$ cat src/rtl/shift_pkg.sv
// Shared encodings for the universal shift register: operation modes and burst FSM states.
package shift_pkg;

  typedef enum logic [2:0] {
    MODE_HOLD = 3'b000,
    MODE_SHL  = 3'b001,
    MODE_SHR  = 3'b010,
    MODE_ROL  = 3'b011,
    MODE_ROR  = 3'b100,
    MODE_ASR  = 3'b101,
    MODE_RSV6 = 3'b110,
    MODE_RSV7 = 3'b111
  } mode_t;

  typedef enum logic [1:0] {
    ST_IDLE = 2'b00,
    ST_RUN  = 2'b01,
    ST_DONE = 2'b10
  } state_t;

  // Left-moving modes expose the MSB on the serial output; everything else the LSB.
  function automatic logic sout_from_msb(input logic [2:0] m);
    return (m == MODE_SHL) || (m == MODE_ROL);
  endfunction

endpackage

$ cat src/rtl/shift_unit.sv
// Combinational next-value datapath shared by single-step and burst operation.
module shift_unit
  import shift_pkg::*;
#(
  parameter int WIDTH = 8
) (
  input  logic [WIDTH-1:0] q,
  input  logic             sin,
  input  logic [2:0]       mode,
  output logic [WIDTH-1:0] next_q
);

  always_comb begin
    next_q = q;
    case (mode_t'(mode))
      MODE_SHL: next_q = {q[WIDTH-2:0], sin};
      MODE_SHR: next_q = {sin, q[WIDTH-1:1]};
      MODE_ROL: next_q = {q[WIDTH-2:0], q[WIDTH-1]};
      MODE_ROR: next_q = {q[0], q[WIDTH-1:1]};
      MODE_ASR: next_q = {q[WIDTH-1], q[WIDTH-1:1]};
      default:  next_q = q;
    endcase
  end

endmodule

$ cat src/rtl/universal_shift_reg.sv
// Universal shift register with parallel load, single-step modes and counted bursts
// driven by an IDLE/RUN/DONE controller.
module universal_shift_reg
  import shift_pkg::*;
#(
  parameter  int WIDTH = 8,
  localparam int CW    = $clog2(WIDTH + 1)
) (
  input  logic             clk,
  input  logic             reset,
  input  logic             load,
  input  logic [WIDTH-1:0] pdata,
  input  logic [2:0]       mode,
  input  logic             sin,
  input  logic             start,
  input  logic [CW-1:0]    nshift,
  output logic [WIDTH-1:0] q,
  output logic             sout,
  output logic             busy,
  output logic             done
);

  state_t           state;
  logic [2:0]       cap_mode;
  logic [CW-1:0]    cnt;
  logic [CW-1:0]    start_cnt;
  logic [2:0]       eff_mode;
  logic [WIDTH-1:0] next_q;

  assign start_cnt = (nshift > CW'(WIDTH)) ? CW'(WIDTH) : nshift;
  assign eff_mode  = (state == ST_IDLE) ? mode : cap_mode;
  assign sout      = sout_from_msb(eff_mode) ? q[WIDTH-1] : q[0];

  shift_unit #(.WIDTH(WIDTH)) u_shift (
    .q      (q),
    .sin    (sin),
    .mode   (eff_mode),
    .next_q (next_q)
  );

  always_ff @(posedge clk) begin
    if (reset) begin
      state    <= ST_IDLE;
      q        <= '0;
      busy     <= 1'b0;
      done     <= 1'b0;
      cap_mode <= '0;
      cnt      <= '0;
    end else begin
      case (state)
        ST_IDLE: begin
          if (load) begin
            q <= pdata;
          end else if (start) begin
            cap_mode <= mode;
            cnt      <= start_cnt;
            if (start_cnt == '0) begin
              state <= ST_DONE;
              done  <= 1'b1;
            end else begin
              state <= ST_RUN;
              busy  <= 1'b1;
            end
          end else begin
            q <= next_q;
          end
        end
        ST_RUN: begin
          // cnt holds shifts still to apply, so busy drops on the edge of the last one
          q   <= next_q;
          cnt <= cnt - CW'(1);
          if (cnt == CW'(1)) begin
            state <= ST_DONE;
            busy  <= 1'b0;
            done  <= 1'b1;
          end
        end
        ST_DONE: begin
          state <= ST_IDLE;
          done  <= 1'b0;
        end
        default: begin
          state <= ST_IDLE;
          busy  <= 1'b0;
          done  <= 1'b0;
        end
      endcase
    end
  end

endmodule

$ cat config.mk
export PLATFORM = ihp-sg13g2
export DESIGN_NAME = universal_shift_reg
export DESIGN_NICKNAME = d
export VERILOG_FILES = /design/src/rtl/shift_pkg.sv /design/src/rtl/shift_unit.sv /design/src/rtl/universal_shift_reg.sv
export SDC_FILE = /design/constraint.sdc
export NUM_CORES = 1
export LEC_CHECK = 0
export BUFFER_PORTS_ARGS = -buffer_cell sg13g2_buf_2
export CORE_MARGIN = 20
export CORE_UTILIZATION = 57
export CTS_BUF_LIST = sg13g2_buf_4
export CTS_CLUSTER_DIAMETER = 80
export CTS_CLUSTER_SIZE = 5
export DETAILED_ROUTE_END_ITERATION = 16
export PLACE_DENSITY = 0.85
export SLEW_MARGIN = 20
export SYNTH_ARGS = -nofsm -noshare
export SYNTH_HDL_FRONTEND = slang
export SYNTH_SLANG_ARGS = --single-unit
$ cat constraint.sdc
create_clock -name clk -period 1.9 [get_ports clk]
set_clock_uncertainty 0.15 [all_clocks]
set_input_delay 0 -clock clk [delete_from_list [all_inputs] [get_ports clk]]
set_output_delay 0 -clock clk [all_outputs]
set_load 0.02 [all_outputs]
==> metrics.md, run 1 <==
| Metric | Value |
|---|---|
| CTS tree | `done` |
| Vias in the first global route | `1,446` |
| CP endpoint kind | `flip-flop` |
| IO Count | `31` |
| Largest net degree at the start of global routing | `9` |
| Origin of the critical flop-to-flop path | `state[1]` |
| XOR/XNOR Fraction of Synth Area | `0%` |
| Final worst-path cycle share | `about 84%` |
| Remaining Overflow, GRT | `0` |
| Row count | `16` |
| Seq pwr share | `59.4%` |
| Worst slew pin tran | `0.482 ns` |
| Routability cong. | `~0.52` |
| Commonest non-fill, non-tap cells in the layout | `30 x buf_2, 26 x o21ai_1, 19 x dfrbpq_1, 19 x tiehi` |
| Initial Utilization | `about 62%` |
| Filler cell count | `196` |
| DP HPWL | `4160 um` |
| Compound-gate portion of the synthesized area | `between 20% and 30%` |
| DIE HEIGHT | `106 um` |
| H-Tree Depth | `2` |
| Final setup vio count | `0` |
| Total CTS buffers | `5` |
| GR peak layer | `Metal2` |
| Clock insertion delay at the later pin of the skew report | `0.19 ns` |
| Vias | `1,468` |
| Routed vias/inst | `slightly above 6` |
| CP dominant cell by count | `a221oi_1` |
| Residual DRC | `0` |
| Highest-delay cell along the critical path | `a221oi_1` |
| Post-route minimum period | `around 1.6 ns` |
| Synth Instances | `between 150 and 200` |
| Die width | `approximately 110 um` |
| CTS resizes | `0` |
| Wirelength, routed | `5500 um` |
| CTS root buf | `buf_4` |
| Hold WC Path Type | `input pin to flip-flop` |
| Comb pwr share | `22.9%` |
| Setup TNS Final | `0 ns` |
| Netlist cell types | `28` |
| Leakage | `approximately 70 nW` |
| CP arrival | `roughly 1.5 ns` |
| Placed cell area | `around 2800 um2` |
| # diodes | `0` |
| Stages on worst setup path | `7` |
| RSZ-0062 raised after global routing | `false` |
| Buf/Inv on CP | `2` |
| First-pass GRT wire length | `approximately 9000 um` |
| Initial antenna violation count | `0` |
| Global Route Metal3 Usage | `approximately 11%` |
| Critical Path RT | `1.80 ns` |
| Worst path max stage delay | `0.43 ns` |
| Reg-to-reg slack, setup | `0.30 ns` |
| Metal4 Use GR | `0.535%` |
| Layout Nets | `259` |
| Postcts setup bufs | `0` |
| Crit Path Class | `input pin to flip-flop` |
| Startpoint class of the critical path | `input pin` |
| Int Pwr | `0.000799 W` |
| Core Footprint | `slightly below 4000 um2` |
| Maximum clock frequency | `0.623 GHz` |
| Final instance area | `3090 um2` |
| Worst-path clk slew | `0.04 ns` |
| Worst Reg2Reg Path Length in Cells | `7` |
| Mux contribution to synthesized area | `4.67%` |
| Crit-path max FO | `7` |
| Number of synthesis warnings | `1` |
| Pins over their fanout limit | `0` |
| Main combinational cell family by area after synthesis | `simple AND/OR/NAND/NOR gates` |
| Metal2 usage | `19.5%` |
| Headroom to the max-slew limit | `80.8%` |
| N_taps | `0` |
| First drt pass iteration count | `4` |
| Sw Share | `23.8%` |
| Share of cells above drive strength 1 | `17.2%` |
| NetSw | `about 0.00025 W` |
| Pwr dens | `340 nW/um2` |
| Total track usage | `7.45%` |
| First DRT Iteration DRCs | `108` |
| Top delay family on crit path | `compound AO/OA/AOI/OAI gates` |
| WL/cell | `about 23 um` |
| Register area share after synthesis | `38.0%` |
| Outcome | `finished clean` |
| Area grow syn2layout | `26.1%` |
| Simple-gate share of the synthesized area | `27.9%` |
| Max IR drop VDD | `~0.0025 V` |
| Worst setup startpoint | `mode[2]` |
| Final slew viol count | `0` |
| Main synth FF type | `dfrbpq_1` |
| Die ar. | `approximately 11,000 um2` |
| Crit path to | `q[0]` |
| Most common cell after layout, fill and taps aside | `buf_2` |
| Synthesized area per cell | `14.3 um2` |
| Clock share of power | `17.8%` |
| Max Root-Sink Buffers | `2` |
| Max-Cap Viols | `0` |
| Critical R2R Capture | `q[3]` |
| Hold Path Depth | `4` |
| Post-Syn Area | `2450 um2` |
| Port buffer count | `30` |
| Final Hold Vio Count | `0` |
| Yosys reg bits | `19` |
| CTS sink count | `19` |
| Critical path cell sequence | `dlygate4sd3_1 -> buf_2 -> nor4_1 -> a21oi_1 -> a221oi_1 -> a221oi_1 -> o21ai_1` |
| Post-route ant nets | `0` |
==> cell usage after synthesis (3+ instances only) <==
cell      instances  share of area [%]
o21ai_1          26                9.6
dfrbpq_1         19                 38
a21oi_1          14                5.2
nor2_1           12                3.6
nand2_1          11                3.3
a221oi_1         10                5.9
nor3_1           10                3.7
nor4_1           10                4.4
nand2b_1          8                3.0
or2_1             8                3.0
inv_1             6                1.3
buf_1             5                1.5
nand3_1           5                1.9
nor2b_1           5                1.9
a22oi_1           3                1.3
and2_1            3                1.1
mux2_1            3                2.2
mux2_2            3                2.4
==> routing by layer <==
layer,up-vias,routed length [um],share of wire (%)
Metal1,753,-,-
Metal2,646,2750,50
Metal3,69,2380,43
Metal4,0,373,6.8
Metal5,-,0,0
==> how the worst min path moves through the flow <==
stage / from / to / slack [ns]
6_report: pdata[3] / q[3] / 0.006
4_1_cts: pdata[3] / q[3] / 0.003
5_1_grt: pdata[3] / q[3] / 0.003
3_3_place_gp: reset / busy / 0.03
2_1_floorplan: mode[0] / cap_mode[0] / -0.04
3_5_place_dp: reset / state[0] / 0.03
==> flip-flops by register name (all words and copies together), names as in the netlist <==
name	cells
busy	1
done	1
cnt	4
q	8
state	2
cap_mode	3
==> metrics by stage <==
step                hold slack, ns  cells  power, W  util (%)  setup WS, ns
detailed placement          0.0274    218  0.000847      70.5         0.366
floorplan                  -0.0407    189  0.000781         -         0.523
global route               0.00252    238   0.00110      78.2         0.118
finish                     0.00584    238   0.00105      78.2         0.295
CTS                        0.00262    238   0.00105      78.2         0.336
global placement            0.0255    218  0.000839      70.5         0.420
==> tightest hold or removal path, cell delays in order <==
cell and delay, ns:
buf_2 0.05, nor3_1 0.04, or2_1 0.10, o21ai_1 0.09
==> cell families (layout without fill, tap and decap cells) <==
family,count (synthesis),in the layout
other,1,19
buffers and inverters,15,64
AOI/OAI and AO/OA,54,54
DFF,19,19
muxes,6,6
and+or+nand+nor,76,76
==> cell type report <==
cell class                      instances  area [um2]  area share [%]
Timing Repair Buffer                   52         559            18.1
Inverter                                6        32.7            1.06
Multi-Input combinational cell        136        1350            43.7
Tie cell                               19         138            4.47
Clock inverter                          1        5.44           0.176
Clock buffer                            5        72.6            2.35
Sequential cell                        19         931            30.1
==> power by group through the flow <==
stage / Combinational [W] / Clock [W] / Sequential [W]
2_1_floorplan: 0.000146 / 0 / 0.000635
3_3_place_gp: 0.000212 / 0 / 0.000626
3_5_place_dp: 0.000219 / 0 / 0.000628
4_1_cts: 0.000237 / 0.000193 / 0.000622
5_1_grt: 0.000263 / 0.000212 / 0.000627
6_report: 0.000240 / 0.000186 / 0.000623
==> repair_timing <==
action                                  in CTS  in global routing
hold endpoints to repair                    14                  0
endpoints found under the setup margin       0                  0
hold buffers                                14                  0
Power figures use the tool's default switching activity.
==> inputs of run 2 (changes only) <==
==> constraint.sdc (replaced) <==
create_clock -name clk -period 1.6 [get_ports clk]
set_clock_uncertainty 0.15 [all_clocks]
set_input_delay 0 -clock clk [delete_from_list [all_inputs] [get_ports clk]]
set_output_delay 0 -clock clk [all_outputs]
set_load 0.02 [all_outputs]
==> run 2 against run 1 <==
Effect of this change:
- register-to-register slack lost 0.14 ns
- flip-flop and latch count is the same
- hold slack gained 0.00091 ns
- via count grew 5.4%
- sequential share of layout area shrank 0.35 points
- cell count grew 2.1%
- combinational power grew 22%
- critical path depth is the same
- core utilization grew 0.92 points
- total power grew 20%
- critical path type is now flip-flop to flip-flop
- highest routed layer is now Metal5
==> metrics.md, run 2 (synthesis results as in run 1) <==
| Metric | Value |
|---|---|
| CP endpoint kind | `flip-flop` |
| Placed insts | `223` |
| Die ar. | `roughly 11,000 um2` |
| Crit-path max FO | `8` |
| DP HPWL | `4220 um` |
| Pins over their fanout limit | `0` |
| Layout Nets | `roughly 260` |
| Final setup vio count | `0` |
| DIE HEIGHT | `106 um` |
| Highest-delay cell along the critical path | `dfrbpq_1` |
| Outcome | `finished clean` |
| Endpoint of the worst hold path | `q[4]` |
| IO Count | `31` |
| Origin of the critical flop-to-flop path | `state[1]` |
| Post-Place Setup Slack | `0.240 ns` |
| Clock insertion delay at the later pin of the skew report | `0.18 ns` |
| Sequential Area | `931 um2` |
| Headroom to the max-slew limit | `87.8%` |
| Max Root-Sink Buffers | `2` |
| Post-route minimum period | `1.45 ns` |
| Critical path cell sequence | `buf_1 -> inv_1 -> a221oi_1 -> buf_1 -> nor4_1 -> o21ai_1 -> o21ai_1` |
| # diodes | `0` |
| Share of cells above drive strength 1 | `16.9%` |
| CTS tree | `done` |
| Wirelength, routed | `5680 um` |
| Hold WC Path Type | `input pin to flip-flop` |
| Reg-to-reg slack, setup | `0.15 ns` |
| Commonest non-fill, non-tap cells in the layout | `30 x buf_2, 26 x o21ai_1, 19 x dfrbpq_1, 19 x tiehi` |
| Maximum clock frequency | `roughly 0.69 GHz` |
| CTS resizes | `0` |
| Max IR drop VDD | `about 0.0039 V` |
| Core Footprint | `3950 um2` |
| Area grow syn2layout | `27.6%` |
| Vias | `1,548` |
| First DRT Iteration DRCs | `210` |
| Post-route ant nets | `0` |
| First-pass GRT wire length | `roughly 9200 um` |
| Critical R2R Capture | `q[6]` |
| First drt pass iteration count | `4` |
| Die width | `106 um` |
| Total track usage | `7.41%` |
| Power, Total | `0.00126 W` |
| Vias in the first global route | `around 1,500` |
| N_taps | `0` |
| Worst-path clk slew | `0.04 ns` |
| Max-Cap Viols | `0` |
| Worst Reg2Reg Path Length in Cells | `7` |
| Initial Utilization | `between 60% and 70%` |
| CTS sink count | `19` |
| Top delay family on crit path | `buffers and inverters` |
| Critical Path RT | `about 1.5 ns` |
| Largest net degree at the start of global routing | `9` |
| Area occupied by multi-input gates | `1350 um2` |
| Final WS setup | `0.151 ns` |
| Port buffer count | `30` |
| Final Hold Vio Count | `0` |
| Remaining Overflow, GRT | `0` |
| Row count | `16` |
| RSZ-0062 raised after global routing | `false` |
| Buf/Inv on CP | `3` |
| Residual DRC | `0` |
| Top flop regs | `q x8, cnt x4, cap_mode x3` |
| Startpoint class of the critical path | `flip-flop` |
| Final instance area | `approximately 3100 um2` |
| Pwr dens | `around 400 nW/um2` |
| Largest Register | `q` |
| Worst slew pin tran | `0.305 ns` |
| H-Tree Depth | `2` |
| WL/cell | `23.4 um` |
| Routability cong. | `0.523` |
| Crit Path Class | `flip-flop to flip-flop` |
| Worst path max stage delay | `approximately 0.22 ns` |
| Worst Hold Launch | `pdata[4]` |
| Leakage | `approximately 71 nW` |
| Hold Path Depth | `4` |
| Non-Filler Instances | `243` |
| Final worst-path cycle share | `90.5%` |
| Total CTS buffers | `5` |
| Routed vias/inst | `6.37` |
| CP arrival | `1.36 ns` |
| CTS root buf | `buf_4` |
| Initial antenna violation count | `0` |
| Filler cell count | `177` |
| Placed cell area | `2820 um2` |
| Most common cell after layout, fill and taps aside | `buf_2` |
| Setup TNS Final | `0 ns` |
| Final slew viol count | `0` |
| Number of flip-flops in the largest register | `8` |
==> run 2: metal layers <==
metal / global-route usage, % / vias to the layer above / wire length [um]
Metal1: - / 767 / -
Metal2: 20.1 / 681 / 2920
Metal5: 0.0671 / - / 14
Metal4: 0.312 / 4 / 391
Metal3: 10.5 / 96 / 2360
==> run 2: how the worst max path moves through the flow <==
stage,startpoint,endpoint,slack [ns],cells after the start
after floorplan,state[1],q[0],0.22,7
after global placement,state[0],q[7],0.27,6
after detailed placement,state[0],q[7],0.24,6
after CTS,mode[2],q[4],0.23,8
after global routing,state[1],q[6],0.05,7
final,state[1],q[6],0.15,7
==> run 2: layout make-up <==
| type | count | share of cell area (%) |
|---|---|---|
| clock inverter | 1 | 0.174 |
| timing repair buffer | 57 | 19.0 |
| sequential | 19 | 29.8 |
| tie | 19 | 4.41 |
| multi-input combinational | 136 | 43.2 |
| clock buffer | 5 | 2.32 |
| inverter | 6 | 1.05 |
==> run 2: tightest hold or removal path, stage by stage <==
cell and delay, ns:
buf_2 0.05, nor3_1 0.04, or2_1 0.10, o21ai_1 0.08
==> run 2: power breakdown <==
| group | internal [W] | switching (W) |
|---|---|---|
| Sequential | 0.000705 | 0.0000348 |
| Clock | 0.000117 | 0.000110 |
| Combinational | 0.000131 | 0.000163 |
| Total | 0.000952 | 0.000308 |
==> run 2: what timing repair did <==
item	CTS	global route
hold buffers	14	0
hold endpoints to repair	11	0
setup buffers	0	0
==> run 2: stage by stage <==
step,hold WS [ns],util (%)
floorplan,-0.0407,-
global placement,0.0101,71.4
detailed placement,0.0121,71.4
CTS,0.00159,79.1
global route,0.0193,79.1
finish,0.00675,79.1
